File: src/rtl/uart_rx.sv
// 8N1 UART receiver: synchronises the rx line, finds the start edge, samples each
// bit at its centre and presents the byte with one-cycle ok / framing-error strobes.
module uart_rx #(
    parameter int CLK_FREQ     = 50000000,
    parameter int BAUD         = 115200,
    parameter int CNT_PER_BAUD = (CLK_FREQ + BAUD / 2) / BAUD,
    parameter int HALF_BAUD    = CNT_PER_BAUD / 2
) (
    input  logic       clk,
    input  logic       rst_n,
    input  logic       rx,
    output logic [7:0] rx_data,
    output logic       rx_ok,
    output logic       rx_frame_err,
    output logic       rx_busy
);

    localparam logic [14:0] BIT_LAST  = 15'(CNT_PER_BAUD - 1);
    localparam logic [14:0] HALF_LAST = 15'(HALF_BAUD - 1);

    typedef enum logic [2:0] {
        ST_IDLE  = 3'd0,
        ST_START = 3'd1,
        ST_DATA  = 3'd2,
        ST_STOP  = 3'd3,
        ST_BREAK = 3'd4
    } state_t;

    logic        rx_meta_r;
    logic        rx_s;
    logic        rx_s_d;
    logic        fall_s;

    state_t      state_r;
    state_t      state_next_s;
    logic [14:0] cnt_r;
    logic [14:0] cnt_next_s;
    logic [2:0]  bit_idx_r;
    logic [2:0]  bit_idx_next_s;
    logic [7:0]  shift_r;
    logic [7:0]  shift_next_s;
    logic [7:0]  data_next_s;
    logic        ok_next_s;
    logic        err_next_s;

    // Two-flop synchroniser plus one delayed copy for falling-edge detection
    always_ff @(posedge clk or negedge rst_n) begin
        if (!rst_n) begin
            rx_meta_r <= 1'b1;
            rx_s      <= 1'b1;
            rx_s_d    <= 1'b1;
        end else begin
            rx_meta_r <= rx;
            rx_s      <= rx_meta_r;
            rx_s_d    <= rx_s;
        end
    end

    assign fall_s = rx_s_d & ~rx_s;

    // Next-state, sampling and strobe decisions for the frame FSM
    always_comb begin
        state_next_s   = state_r;
        cnt_next_s     = cnt_r + 15'd1;
        bit_idx_next_s = bit_idx_r;
        shift_next_s   = shift_r;
        data_next_s    = rx_data;
        ok_next_s      = 1'b0;
        err_next_s     = 1'b0;

        case (state_r)
            ST_IDLE: begin
                if (fall_s) begin
                    state_next_s = ST_START;
                end else begin
                    state_next_s = ST_IDLE;
                end
            end
            ST_START: begin
                // A start bit that is already high again at its centre was a glitch
                if (cnt_r == HALF_LAST) begin
                    if (rx_s) begin
                        state_next_s = ST_IDLE;
                    end else begin
                        state_next_s   = ST_DATA;
                        bit_idx_next_s = 3'd0;
                    end
                end else begin
                    state_next_s = ST_START;
                end
            end
            ST_DATA: begin
                if (cnt_r == BIT_LAST) begin
                    shift_next_s[bit_idx_r] = rx_s;
                    cnt_next_s              = 15'd0;
                    if (bit_idx_r == 3'd7) begin
                        state_next_s = ST_STOP;
                    end else begin
                        bit_idx_next_s = bit_idx_r + 3'd1;
                    end
                end else begin
                    state_next_s = ST_DATA;
                end
            end
            ST_STOP: begin
                // Leaving mid stop bit lets the next start edge follow with no idle gap
                if (cnt_r == BIT_LAST) begin
                    if (rx_s) begin
                        data_next_s  = shift_r;
                        ok_next_s    = 1'b1;
                        state_next_s = ST_IDLE;
                    end else begin
                        err_next_s   = 1'b1;
                        state_next_s = ST_BREAK;
                    end
                end else begin
                    state_next_s = ST_STOP;
                end
            end
            ST_BREAK: begin
                if (rx_s) begin
                    state_next_s = ST_IDLE;
                end else begin
                    state_next_s = ST_BREAK;
                end
            end
            default: begin
                state_next_s = ST_IDLE;
            end
        endcase
    end

    // Frame state, counters and registered outputs
    always_ff @(posedge clk or negedge rst_n) begin
        if (!rst_n) begin
            state_r      <= ST_IDLE;
            cnt_r        <= 15'd0;
            bit_idx_r    <= 3'd0;
            shift_r      <= 8'h00;
            rx_data      <= 8'h00;
            rx_ok        <= 1'b0;
            rx_frame_err <= 1'b0;
            rx_busy      <= 1'b0;
        end else begin
            state_r      <= state_next_s;
            cnt_r        <= (state_next_s != state_r) ? 15'd0 : cnt_next_s;
            bit_idx_r    <= bit_idx_next_s;
            shift_r      <= shift_next_s;
            rx_data      <= data_next_s;
            rx_ok        <= ok_next_s;
            rx_frame_err <= err_next_s;
            rx_busy      <= (state_next_s != ST_IDLE);
        end
    end

endmodule

File: config.mk
export PLATFORM = ihp-sg13g2
export DESIGN_NAME = uart_rx
export DESIGN_NICKNAME = d
export VERILOG_FILES = /design/src/rtl/uart_rx.sv
export SDC_FILE = /design/constraint.sdc
export NUM_CORES = 1
export LEC_CHECK = 0
export ABC_AREA = 1
export ABC_CLOCK_PERIOD_IN_PS = 3660
export BUFFER_PORTS_ARGS = -buffer_cell sg13g2_buf_2
export CAP_MARGIN = 30
export CORE_AREA = 17 17 94 97
export CTS_CLUSTER_DIAMETER = 40
export DETAILED_ROUTE_END_ITERATION = 6
export DIE_AREA = 0 0 111 114
export PLACE_DENSITY_LB_ADDON = 0.25
export SLEW_MARGIN = 40
export SYNTH_ARGS = -nofsm -noshare
export SYNTH_HDL_FRONTEND = slang
export SYNTH_SLANG_ARGS = --single-unit
File: constraint.sdc
create_clock -name clk -period 3.66 [get_ports clk]
set_input_delay 0.732 -clock clk [delete_from_list [all_inputs] [get_ports clk]]
set_output_delay 0.732 -clock clk [all_outputs]
set_load 0.05 [all_outputs]
**Word level (Yosys, flattened, before mapping)**

Index checks and enable logic that the tools add are counted.

- Register bits after elaboration: 43
- Input bits: 3
- Output and inout bits: 11

- Add/sub/neg operators: 2
- Magnitude comparators: 2
- Eq/ne operators: 12
- Multiplexer cells: 25
- Bitwise gates (word level): 2
- Reduce and logical (&&, ||, !) cells: 7

Operator list:

| cell | count |
|---|---|
| $mux 15 | 3 |
| $mux 3 | 9 |
| $add 15x1->15 const B | 1 |
| $eq 15x8->1 const B | 1 |
| $eq 15x9->1 const B | 1 |
| $pmux 3 s5 | 1 |
| $bwmux 8 | 1 |
| $mux 1 | 8 |
| $ne 2x2->1 const B | 4 |
| $eq 3x2->1 const B | 2 |
| $eq 3x3->1 const B | 2 |
| $pmux 3 s2 | 1 |
| $reduce_and 5->1 | 1 |
| $lt 3x4->1 const B | 1 |
| $add 3x1->3 const B | 1 |
| $demux 1 s3 | 1 |
| $eq 3x1->1 const B | 1 |
| $ge 3x1->1 const B | 1 |
| $logic_not 3->1 | 1 |
| $ne 3x3->1 | 1 |
| $reduce_and 3->1 | 1 |
| $reduce_bool 3->1 | 1 |
| $mux 2 | 1 |
| $reduce_and 2->1 | 1 |
| other kinds (4) | 4 |

**Depth between registers and ports, before layout**

Gate-level depths: netlist of the first run.

- Word-level depth: 6
- Gate-level depth with buffers: 13
- Mapped depth without buffers: 13

**Worst setup path before layout of the first run**

No wires, ideal clock.

- Kind: register -> register
- From: register cnt_r[0]
- To: register cnt_r[14]
- Library setup time: 119 ps
- Data arrival time: 1094 ps
- Path slack: 2447 ps
- Cell stages (with the launch flop): 10
- Buffers on the path: 0
- Period minus slack after synthesis: 1213 ps
- Cells stage by stage: dfrbpq_1 > nand2_2 > nor3_2 > nand3_1 > nor3_2 > nand3_1 > nor3_2 > nand2_2 > nand2b_2 > nor2b_2

- Cells in the longest elaborated chain, start to end: 5
- Elaborated cells between the ends (all ways): 11
- Classes of those cells: 1 x add/sub; 3 x eq/ne; 7 x mux

RTL lines:

| what | line | source |
|---|---|---|
| from (decl) | 36 | `logic [14:0] cnt_r;` |
| from (signal assigned) | 146 | `cnt_r <= (state_next_s != state_r) ? 15'd0 : cnt_next_s;` |
| branches (longest 4 deep; another with $add 15x1->15) | -- |  |
| $mux 15 * | 146 |  |

Every way passes the cells marked *.
A chain may end at the register's enable or synchronous reset.

**Worst setup path in the final report of the first run**

Same ends and word-level chain as after synthesis.

==> results of run 1 <==
## cells by family (layout without fill, tap and decap cells)
group | Yosys count | after routing
AND/OR/NAND/NOR | 118 | 118
flip-flops | 43 | 43
buffers and inverters | 32 | 63
AO/OA/AOI/OAI | 18 | 18
multiplexers | 5 | 5
XOR/XNOR | 3 | 3
## sequential cells by signal (all words and copies together) (netlist names), 3 cells and up
signal	count
shift_r	8
rx_data	8
cnt_r	15
bit_idx_r	3
state_r	3
## power breakdown
group          internal [mW]  switching, mW
logic                 0.0223         0.0395
registers              0.663         0.0149
clock network         0.0944          0.105
total                  0.779          0.159
## cell type report
| class | count | area (µm²) |
|---|---|---|
| fillers | 297 | 1874 |
| clock inverters | 5 | 27.22 |
| flip-flops and latches | 43 | 2107 |
| clock buffers | 9 | 130.6 |
| inverters | 30 | 165.1 |
| multi-input cells | 144 | 1305 |
| repair buffers | 19 | 161.5 |
## worst max-delay path: cells and delay by family, from the launching register on
family	cells	cell delay, ns
and+or+nand+nor	9	1.15
DFF	1	0.23
## layer usage
layer	track usage, %	part of all wire, %	vias up
Metal3	9.042	42	8
Metal1	-	-	783
Metal4	0	0.36	0
Metal5	0	0	-
Metal2	16.84	57	635
## cells in the mapped netlist
cell / n / share of area (%)
inv_2: 1 / 0.20
nor3_1: 14 / 3.5
nor2b_2: 3 / 1.1
nor2_1: 37 / 7.5
nand2b_1: 2 / 0.50
buf_2: 2 / 0.50
a21oi_1: 8 / 2.0
nand2b_2: 1 / 0.40
o21ai_1: 9 / 2.3
nand2_1: 33 / 6.7
xnor2_1: 2 / 0.81
mux2_1: 5 / 2.5
xor2_1: 1 / 0.40
dfrbpq_1: 43 / 59
nand3b_1: 1 / 0.35
nand3_1: 9 / 2.3
inv_1: 29 / 4.4
a21o_1: 1 / 0.35
nand4_1: 1 / 0.30
nor3_2: 4 / 1.8
nor2b_1: 8 / 2.0
nand2_2: 5 / 1.5
## metrics by stage
step	power (mW)	instances
5_1_grt	0.9709	250
3_3_place_gp	0.7447	236
3_5_place_dp	0.7468	236
2_1_floorplan	0.7267	219
4_1_cts	0.9429	250
6_report	0.9389	250
## final timing paths
check | from | end | slack, ns
max in group asynchronous | rst_n | shift_r[5] | 2.38
max | cnt_r[0] | cnt_r[14] | 2.16
max reg2reg | cnt_r[0] | cnt_r[14] | 2.16
min | rx_meta_r | rx_s | 0.20
min reg2reg | rx_meta_r | rx_s | 0.20
min in group asynchronous | rst_n | rx_frame_err | 0.74
==> out/metrics.csv, run 1 <==
stage,metric,value,unit
clocking,# clock sinks,43,
die,io pins,14,
final_layout,post-layout util,67.52,%
routing,drt first-iter violations,109,
worst_setup_path,Worst setup EP type,flip-flop,
grt,vias in the first global route,1482,
synthesis,largest family of logic cells by synthesized area,simple AND/OR/NAND/NOR gates,
final_layout,area grow syn2layout,8.380,%
worst_setup_path,Critical Path AT,1.61,ns
worst_setup_path,"critical path fanouts, max",5,
worst_setup_path,CP startpoint kind,flip-flop,
die,Initial Util,62.30,%
power_and_ir_drop,static leakage,132.2,nW
placement,post-placement setup slack,2.122,ns
run_status,outcome,finished clean,
timing,Slew @ Worst Pin,0.3052,ns
grt,initial antenna violation count,0,
final_layout,ratio of cells with drive above 1 in the final layout,14.40,%
routing,Vias,1426,
worst_setup_path,crit path max-delay cell type,dfrbpq_1,
min_path,Worst Hold Depth,0,
timing,Final period util,40.92,%
clocking,CTS tree,done,
clocking,Skew-Pair Late Insertion Delay,0.23,ns
power_and_ir_drop,Power Dens Cells,241.0,mW/mm²
grt,first-pass GRT wire length,8589,µm
synthesis,synth unique cells,22,
timing,skew final,0.007604,ns
clocking,post-cts resize count,0,
final_layout,Diodes inserted,0,
synthesis,Synth Warn #,1,
worst_setup_path,worst path cell trace,nand2_2 -> nor3_2 -> nand3_1 -> nor3_2 -> nand3_1 -> nor3_2 -> nand2_2 -> nand2b_2 -> nor2b_2,
clocking,Worst-path clk slew,0.04,ns
routing,DR DRC count,0,
die,CORE AREA,0.005770,mm²
routing,DR pass1 iterations,4,
die,die height,114,µm
grt,GRT Overall Usage,6.188,%
synthesis,Mapped Cells,219,
synthesis,Compound-Gate Fraction of Synth Area,4.644,%
synthesis,sequential fraction of the synthesis area,58.61,%
synthesis,Post-Syn Area,0.003594,mm²
min_path,HP Class,flip-flop to flip-flop,
timing,clock period minus worst slack,1.498,ns
clocking,clk buf depth,2,
timing,Setup Viol. Count Final,0,
worst_setup_path,WP data required,3.77,ns
worst_setup_path,Reg2Reg Depth,9,
timing,Final Hold Viols,0,
clocking,setup bufs post-CTS,0,
synthesis,simple-gate share of the synthesized area,27.92,%
synthesis,Synth Net Count,222,
synthesis,XOR/XNOR Fraction of Synth Area,1.212,%
placement,Area after DPL,0.003738,mm²
synthesis,number of synthesized register bits,43,
final_layout,most frequent cells in the layout,"43 x dfrbpq_1, 37 x nor2_1, 34 x inv_1",
placement,PortBufs,13,
routing,mean routed wirelength per cell,20.19,µm
grt,pin count of the biggest net entering global routing,9,
placement,hpwl dp,3938,µm
clocking,TritonCTS Buffers,9,
routing,Metal4 WL,18,µm
die,DIE WIDTH,111,µm
placement,GP Congestion,0.4572,
die,die area,0.01265,mm²
timing,fin. max-slew vios,0,
worst_setup_path,"Worst Path Class, Setup",flip-flop to flip-flop,
timing,max frequency,0.6677,GHz
clocking,clk root buf,buf_4,
routing,DR vias/cell,5.704,
power_and_ir_drop,Max IR drop VDD,2570,µV
routing,Total Wirelength,5047,µm
flow_run,max-cap viol count,0,
final_layout,# nets final,250,
worst_setup_path,"most used cell, CP",nor3_2,
timing,setup_tns,0,ns
synthesis,syn_area_per_cell,16.41,µm²
timing,WHS,0.2005,ns
final_layout,"most common cell after layout, fill and taps aside",dfrbpq_1,
routing,DR WL Metal3,2143,µm
timing,max-fanout violation count,0,
timing,setup slack after layout,2.162,ns
clocking,H-tree levels,3,
grt,total gr overflow,0,
die,Tapcells,0,
timing,max_slew headroom,87.83,%
routing,Detail Route Antenna Nets,0,
clocking,Hold Buf Count CTS,0,
final_layout,cell area after layout,0.003896,mm²
routing,DRT Metal2 WL,2885,µm
synthesis,multiplexer area fraction after synthesis,2.524,%
worst_setup_path,Worst path max stage delay,0.23,ns
timing,unrepaired setup endpoints after global routing,false,
die,FP Rows,20,
No activity file was read; power rests on OpenSTA's default activity.
==> inputs of run 2 (changes only) <==
--- a/config.mk
+++ b/config.mk
@@ -5,14 +5,14 @@
 export SDC_FILE = /design/constraint.sdc
 export NUM_CORES = 1
 export LEC_CHECK = 0
-export ABC_AREA = 1
-export ABC_CLOCK_PERIOD_IN_PS = 3660
+export ABC_AREA = 0
+export ABC_CLOCK_PERIOD_IN_PS = 1500
 export BUFFER_PORTS_ARGS = -buffer_cell sg13g2_buf_2
 export CAP_MARGIN = 30
-export CORE_AREA = 17 17 94 97
+export CORE_AREA = 17 17 97 100
 export CTS_CLUSTER_DIAMETER = 40
 export DETAILED_ROUTE_END_ITERATION = 6
-export DIE_AREA = 0 0 111 114
+export DIE_AREA = 0 0 114 117
 export PLACE_DENSITY_LB_ADDON = 0.25
 export SLEW_MARGIN = 40
 export SYNTH_ARGS = -nofsm -noshare
==> constraint.sdc (replaced) <==
create_clock -name clk -period 1.5 [get_ports clk]
set_input_delay 0.3 -clock clk [delete_from_list [all_inputs] [get_ports clk]]
set_output_delay 0.3 -clock clk [all_outputs]
set_load 0.05 [all_outputs]
==> out/metrics.csv, run 2 <==
stage,metric,value,unit,change
final_layout,# nets final,231,,was 250
power_and_ir_drop,static leakage,163.0,nW,was 132.2 nW
worst_setup_path,"setup slack, reg-to-reg",0.09,ns,was 2.16 ns
synthesis,syn_area_per_cell,19.48,µm²,was 16.41 µm²
routing,DR pass1 iterations,4,,unchanged
final_layout,"Most flops, register",cnt_r,,unchanged
grt,pin count of the biggest net entering global routing,9,,unchanged
clocking,clk root buf,buf_4,,unchanged
die,DIE WIDTH,114,µm,was 111 µm
timing,Slew @ Worst Pin,0.3013,ns,was 0.3052 ns
power_and_ir_drop,Reg power frac,72.4,%,was 72.2%
routing,mean routed wirelength per cell,22.66,µm,was 20.19 µm
synthesis,sequential fraction of the synthesis area,57.53,%,was 58.61%
final_layout,area grow syn2layout,11.05,%,was 8.380%
worst_setup_path,WP data required,1.61,ns,was 3.77 ns
power_and_ir_drop,Power Dens Cells,575.3,mW/mm²,was 241.0 mW/mm²
routing,DRT Metal2 WL,3029,µm,was 2885 µm
power_and_ir_drop,net switching power,0.3914,mW,was 0.1593 mW
routing,Metal4 WL,101,µm,was 18 µm
worst_setup_path,CP endpoint,shift_r[1],,was cnt_r[14]
timing,skew final,0.005441,ns,was 0.007604 ns
clocking,Worst-path clk slew,0.04,ns,about the same
grt,GRT Overall Usage,5.935,%,was 6.188%
synthesis,synth unique cells,29,,was 22
timing,max-fanout violation count,0,,unchanged
timing,Setup Viol. Count Final,0,,unchanged
min_path,Worst Hold Depth,2,,was 0
min_path,HP Class,input port to flip-flop,,was flip-flop to flip-flop
power_and_ir_drop,Max IR drop VDD,6962,µV,was 2570 µV
final_layout,max reg flops,15,,unchanged
final_layout,Layout fillers,303,,was 297
timing,setup slack after layout,0.08696,ns,was 2.162 ns
routing,drt first-iter violations,74,,was 109
clocking,Skew-Pair Late Insertion Delay,0.23,ns,about the same
timing,fin. max-slew vios,0,,unchanged
synthesis,"Top FF cell, synth",dfrbpq_1,,unchanged
routing,Vias,1468,,was 1426
final_layout,ratio of cells with drive above 1 in the final layout,12.55,%,was 14.40%
die,io pins,14,,unchanged
clocking,clk buf depth,2,,unchanged
power_and_ir_drop,Clk pwr share,20.3,%,was 21.2%
final_layout,cell area after layout,0.004066,mm²,was 0.003896 mm²
placement,GP Congestion,0.4666,,was 0.4572
routing,DR WL Metal3,2103,µm,was 2143 µm
worst_setup_path,FF-to-FF Start,cnt_r[9],,was cnt_r[0]
grt,initial antenna violation count,0,,unchanged
synthesis,most numerous cell in the Yosys netlist,dfrbpq_1,,unchanged
die,CORE AREA,0.006325,mm²,was 0.005770 mm²
grt,vias in the first global route,1514,,was 1482
synthesis,Synth Net Count,191,,was 222
final_layout,most frequent cells in the layout,"43 x dfrbpq_1, 24 x nor2_1, 19 x buf_1",,"was 43 x dfrbpq_1, 37 x nor2_1, 34 x inv_1"
placement,placed cells,216,,was 236
worst_setup_path,"Worst Path Class, Setup",flip-flop to flip-flop,,unchanged
die,FP Rows,21,,was 20
routing,Total Wirelength,5234,µm,was 5047 µm
synthesis,top cell type's share of synthesized area,57.53,%,was 58.61%
routing,DR DRC count,0,,unchanged
timing,Final Hold Viols,0,,unchanged
power_and_ir_drop,Logic pwr share,7.3,%,was 6.6%
synthesis,most frequent cells after synthesis,"43 x dfrbpq_1, 24 x nor2_1, 16 x mux2_1",,"was 43 x dfrbpq_1, 37 x nor2_1, 33 x nand2_1"
synthesis,Synth Warn #,1,,unchanged
final_layout,multi-input logic area,0.001437,mm²,was 0.001305 mm²
final_layout,"most common cell after layout, fill and taps aside",dfrbpq_1,,unchanged
die,Tapcells,0,,unchanged
placement,hpwl dp,4060,µm,was 3938 µm
placement,post-placement setup slack,0.09874,ns,was 2.122 ns
die,Initial Util,57.89,%,was 62.30%
power_and_ir_drop,Sw Share,16.73,%,was 16.97%
final_layout,Diodes inserted,0,,unchanged
run_status,outcome,finished clean,,unchanged
clocking,CTS tree,done,,unchanged
die,die area,0.01334,mm²,was 0.01265 mm²
timing,max frequency,0.7077,GHz,was 0.6677 GHz
clocking,# clock sinks,43,,unchanged
flow_run,max-cap viol count,0,,unchanged
synthesis,Yosys top cell by area,dfrbpq_1,,unchanged
worst_setup_path,RR Endpoint,shift_r[1],,was cnt_r[14]
grt,first-pass GRT wire length,8920,µm,was 8589 µm
worst_setup_path,Critical Path AT,1.52,ns,was 1.61 ns
synthesis,Mapped Cells,188,,was 219
routing,Detail Route Antenna Nets,0,,unchanged
timing,max_slew headroom,87.98,%,was 87.83%
timing,Final period util,94.20,%,was 40.92%
synthesis,number of synthesized register bits,43,,unchanged
worst_setup_path,Reg2Reg Depth,6,,was 9
placement,PortBufs,13,,unchanged
final_layout,register area,0.002107,mm²,unchanged
worst_setup_path,"critical path fanouts, max",8,,was 5
routing,DR vias/cell,6.355,,was 5.704
synthesis,synth top area cells,"dfrbpq_1 58%, mux2_1 7.9%, nor2_1 4.8%, nand4_1 3.3%, xor2_1 3.2%",,"was dfrbpq_1 59%, nor2_1 7.5%, nand2_1 6.7%, inv_1 4.4%, nor3_1 3.5%"
final_layout,biggest regs,"cnt_r: 15 flops, rx_data: 8 flops, shift_r: 8 flops",,unchanged
worst_setup_path,CP startpoint kind,flip-flop,,unchanged
power_and_ir_drop,P_int,1.948,mW,was 0.7794 mW
clocking,H-tree levels,3,,unchanged
clocking,TritonCTS Buffers,9,,unchanged
final_layout,post-layout util,64.29,%,was 67.52%
placement,Area after DPL,0.003901,mm²,was 0.003738 mm²
final_layout,Final Non-Filler Cells,231,,was 250
timing,clock period minus worst slack,1.413,ns,was 1.498 ns
worst_setup_path,Worst setup EP type,flip-flop,,unchanged
grt,total gr overflow,0,,unchanged
worst_setup_path,CP Launch Point,cnt_r[9],,was cnt_r[0]
die,die height,117,µm,was 114 µm
synthesis,Post-Syn Area,0.003661,mm²,was 0.003594 mm²
==> run 2: cell count changes after synthesis, sizes merged, moves of 6 or more <==
cell | before | now
nor2 | 37 | 24
inv | 30 | 8
nand2 | 38 | 10
nor3 | 18 | 10
xor2 | 1 | 8
nor4 | 0 | 6
o21ai | 9 | 1
nor2b | 11 | 3
mux2 | 5 | 16
nand4 | 1 | 11
==> run 2: critical path, stage by stage, from the launching register on <==
cell and delay, ns:
dfrbpq_1 0.24, or2_1 0.13, or4_1 0.22, nor4_2 0.21, buf_1 0.18, nand4_1 0.15, mux2_1 0.16
==> run 2: power groups by stage <==
| stage | clock network [mW] | registers (mW) | logic [mW] |
|---|---|---|---|
| global placement | 0 | 1.71 | 0.165 |
| detailed placement | 0 | 1.71 | 0.172 |
| floorplan | 0 | 1.71 | 0.108 |
| CTS | 0.486 | 1.69 | 0.173 |
| finish | 0.475 | 1.69 | 0.171 |
| global route | 0.531 | 1.70 | 0.192 |
==> run 2: how the worst min path moves through the flow <==
stage                    from   endpoint  slack [ns]
floorplan           rx_meta_r       rx_s        0.18
global placement    rx_meta_r       rx_s        0.19
detailed placement  rx_meta_r       rx_s        0.19
CTS                        rx  rx_meta_r        0.17
global route               rx  rx_meta_r        0.16
finish                     rx  rx_meta_r        0.18
==> run 2: logic make-up after synthesis <==
group	share of synthesized area, %
mux	7.929
xor+xnor	5.550
simple gates	23.24
buf+inv	3.221
flops	57.53
compound gates	2.526
==> run 2: layout make-up <==
class,instances,share of cell area (%)
Clock inverter,5,0.6693
Clock buffer,9,3.213
Multi-Input combinational cell,130,35.34
Sequential cell,43,51.81
Inverter,8,1.071
Timing Repair Buffer,36,7.898
==> run 2: repair_timing <==
action	4_1_cts	5_1_grt
resized for setup	0	0
setup buffers	0	1
hold buffers	0	0
endpoints found under the setup margin	0	5
==> run 2: routing by layer <==
layer	up-vias	part of all wire, %	GRT usage (%)
Metal2	670	58	16.02
Metal1	775	-	-
Metal4	0	1.9	0
Metal5	-	0	0
Metal3	23	40	8.449
==> run 2: per-stage QoR <==
step	power [mW]	hold slack (ns)	setup TNS, ns
3_5_place_dp	1.882	0.1885	0
2_1_floorplan	1.815	0.1836	0
4_1_cts	2.351	0.1731	0
5_1_grt	2.419	0.1572	-0.05471
6_report	2.339	0.1788	0
3_3_place_gp	1.873	0.1864	0
==> inputs of run 3 (changes only) <==
--- a/config.mk
+++ b/config.mk
@@ -14,6 +14,7 @@
 export DETAILED_ROUTE_END_ITERATION = 6
 export DIE_AREA = 0 0 114 117
 export PLACE_DENSITY_LB_ADDON = 0.25
+export REMOVE_ABC_BUFFERS = 1
 export SLEW_MARGIN = 40
 export SYNTH_ARGS = -nofsm -noshare
 export SYNTH_HDL_FRONTEND = slang
==> out/metrics.csv, run 3 (synthesis gave the netlist of run 2 again) <==
stage,metric,value,unit,change
power_and_ir_drop,Power Total,2.333,mW,was 2.339 mW
routing,DR DRC count,0,,unchanged
timing,Slew @ Worst Pin,0.3576,ns,was 0.3013 ns
worst_setup_path,crit path max-delay cell type,and4_2,,was dfrbpq_1
placement,PortBufs,13,,unchanged
power_and_ir_drop,Sw Share,16.79,%,was 16.73%
worst_setup_path,WP data required,1.61,ns,about the same
clocking,clk buf depth,2,,unchanged
timing,fin. max-slew vios,0,,unchanged
power_and_ir_drop,Max IR drop VDD,4585,µV,was 6962 µV
flow_run,max-cap viol count,0,,unchanged
clocking,clk root buf,buf_4,,unchanged
final_layout,Diodes inserted,0,,unchanged
timing,max_slew headroom,85.74,%,was 87.98%
grt,vias in the first global route,1469,,was 1514
clocking,# clock sinks,43,,unchanged
die,CORE AREA,0.006325,mm²,unchanged
placement,post-placement setup slack,0.07051,ns,was 0.09874 ns
min_path,HP Class,input port to flip-flop,,unchanged
timing,max-fanout violation count,0,,unchanged
routing,DR pass1 iterations,4,,unchanged
worst_setup_path,worst path cell trace,nor3_1 -> and4_2 -> nand4_1 -> nor2_1 -> buf_2 -> mux2_1,,was or2_1 -> or4_1 -> nor4_2 -> buf_1 -> nand4_1 -> mux2_1
worst_setup_path,FF-to-FF Start,cnt_r[13],,was cnt_r[9]
timing,Final Hold Viols,0,,unchanged
grt,GRT Overall Usage,5.989,%,was 5.935%
die,DIE WIDTH,114,µm,unchanged
grt,initial antenna violation count,0,,unchanged
power_and_ir_drop,Logic pwr share,6.6,%,was 7.3%
final_layout,# nets final,229,,was 231
final_layout,"Most flops, register",cnt_r,,unchanged
timing,clock period minus worst slack,1.406,ns,was 1.413 ns
die,die height,117,µm,unchanged
timing,unrepaired setup endpoints after global routing,false,,
final_layout,max reg flops,15,,unchanged
clocking,Worst-path clk slew,0.04,ns,about the same
die,die area,0.01334,mm²,unchanged
routing,DR WL Metal3,2150,µm,was 2103 µm
routing,Metal4 WL,232,µm,was 101 µm
power_and_ir_drop,P_int,1.941,mW,was 1.948 mW
power_and_ir_drop,Reg power frac,72.9,%,was 72.4%
clocking,CTS tree,done,,unchanged
worst_setup_path,Worst setup EP type,flip-flop,,unchanged
timing,Setup Viol. Count Final,0,,unchanged
worst_setup_path,CP Launch Point,cnt_r[13],,was cnt_r[9]
min_path,min-delay src,rx,,unchanged
worst_setup_path,Worst path max stage delay,0.27,ns,was 0.24 ns
grt,pin count of the biggest net entering global routing,9,,unchanged
routing,drt first-iter violations,161,,was 74
timing,setup slack after layout,0.09355,ns,was 0.08696 ns
run_status,outcome,finished clean,,unchanged
worst_setup_path,CP startpoint kind,flip-flop,,unchanged
power_and_ir_drop,net switching power,0.3916,mW,was 0.3914 mW
placement,hpwl dp,3940,µm,was 4060 µm
worst_setup_path,"setup slack, reg-to-reg",0.09,ns,about the same
placement,GP Congestion,0.4677,,was 0.4666
clocking,H-tree levels,3,,unchanged
die,FP Rows,21,,unchanged
routing,Total Wirelength,5169,µm,was 5234 µm
routing,Vias,1471,,was 1468
timing,setup_tns,0,ns,unchanged
final_layout,ratio of cells with drive above 1 in the final layout,12.66,%,was 12.55%
timing,skew final,0.009258,ns,was 0.005441 ns
worst_setup_path,"Worst Path Class, Setup",flip-flop to flip-flop,,unchanged
worst_setup_path,"critical path fanouts, max",8,,unchanged
power_and_ir_drop,Clk pwr share,20.5,%,was 20.3%
die,Tapcells,0,,unchanged
grt,first-pass GRT wire length,8899,µm,was 8920 µm
routing,DR vias/cell,6.424,,was 6.355
power_and_ir_drop,static leakage,162.2,nW,was 163.0 nW
clocking,Skew-Pair Late Insertion Delay,0.23,ns,about the same
die,io pins,14,,unchanged
final_layout,most frequent cells in the layout,"43 x dfrbpq_1, 24 x nor2_1, 18 x buf_1",,"was 43 x dfrbpq_1, 24 x nor2_1, 19 x buf_1"
worst_setup_path,Critical Path AT,1.52,ns,about the same
final_layout,biggest regs,"cnt_r: 15 flops, rx_data: 8 flops, shift_r: 8 flops",,unchanged
routing,mean routed wirelength per cell,22.57,µm,was 22.66 µm
grt,total gr overflow,0,,unchanged
power_and_ir_drop,Power Dens Cells,579.2,mW/mm²,was 575.3 mW/mm²
routing,Detail Route Antenna Nets,0,,unchanged
final_layout,area grow syn2layout,10.01,%,was 11.05%
timing,max frequency,0.7110,GHz,was 0.7077 GHz
routing,DRT Metal2 WL,2783,µm,was 3029 µm
clocking,setup bufs post-CTS,0,,unchanged
final_layout,"most common cell after layout, fill and taps aside",dfrbpq_1,,unchanged
timing,Final period util,93.76,%,was 94.20%
clocking,TritonCTS Buffers,9,,unchanged
die,Initial Util,57.89,%,unchanged
==> run 3: changes by cell type in the layout (fill, tap and decap cells not counted), sizes merged <==
cell,delta
buf,-2
==> run 3: final timing paths <==
| check | cells past startpoint | end |
|---|---|---|
| setup / recovery | 6 | rx_data[4] |
| hold reg to reg | 0 | rx_s |
| max in group asynchronous | 2 | shift_r[2] |
| min in group asynchronous | 1 | rx_data[3] |
| setup reg to reg | 6 | rx_data[4] |
| hold / removal | 2 | rx_meta_r |
==> run 3: layer usage <==
metal	part of all wire (%)	global-route usage, %	vias to the layer above
Metal3	42	8.449	36
Metal1	-	-	769
Metal5	0.039	0	-
Metal4	4.5	0.1032	2
Metal2	54	16.16	664
==> run 3: power by group through the flow <==
stage                     clock [mW]  sequential [mW]  combinational, mW
after global placement             0             1.72              0.149
final                          0.479             1.70              0.153
after global routing           0.547             1.70              0.177
after floorplan                    0             1.71              0.101
after detailed placement           0             1.72              0.154
after CTS                      0.495             1.70              0.155
==> run 3: repair_timing <==
item | 4_1_cts | 5_1_grt
hold buffers | 0 | 0
resized for setup | 0 | 1
endpoints found under the setup margin | 0 | 12
==> run 3: worst max-delay path: cells and delay by family, from the launching register on <==
family                 cells  cell delay (ns)
AND/OR/NAND/NOR            4             0.72
buffers and inverters      1             0.17
flip-flops                 1             0.21
multiplexers               1             0.18
==> run 3: metrics by stage <==
step,instances,cell area (µm²),utilization [%],hold WS [ns]
3_5_place_dp,215,3868,61.16,0.1864
2_1_floorplan,181,3587,-,0.1836
3_3_place_gp,215,3868,61.16,0.1874
5_1_grt,229,4028,63.68,0.1561
6_report,229,4028,63.68,0.1795
4_1_cts,229,4026,63.65,0.1698
==> run 3: cell type report <==
class | count | area [µm²]
clock buffers | 9 | 130.6
clock inverters | 5 | 27.22
fillers | 310 | 2297
inverters | 8 | 43.55
multi-input cells | 130 | 1439
flip-flops and latches | 43 | 2107
repair buffers | 34 | 281.2
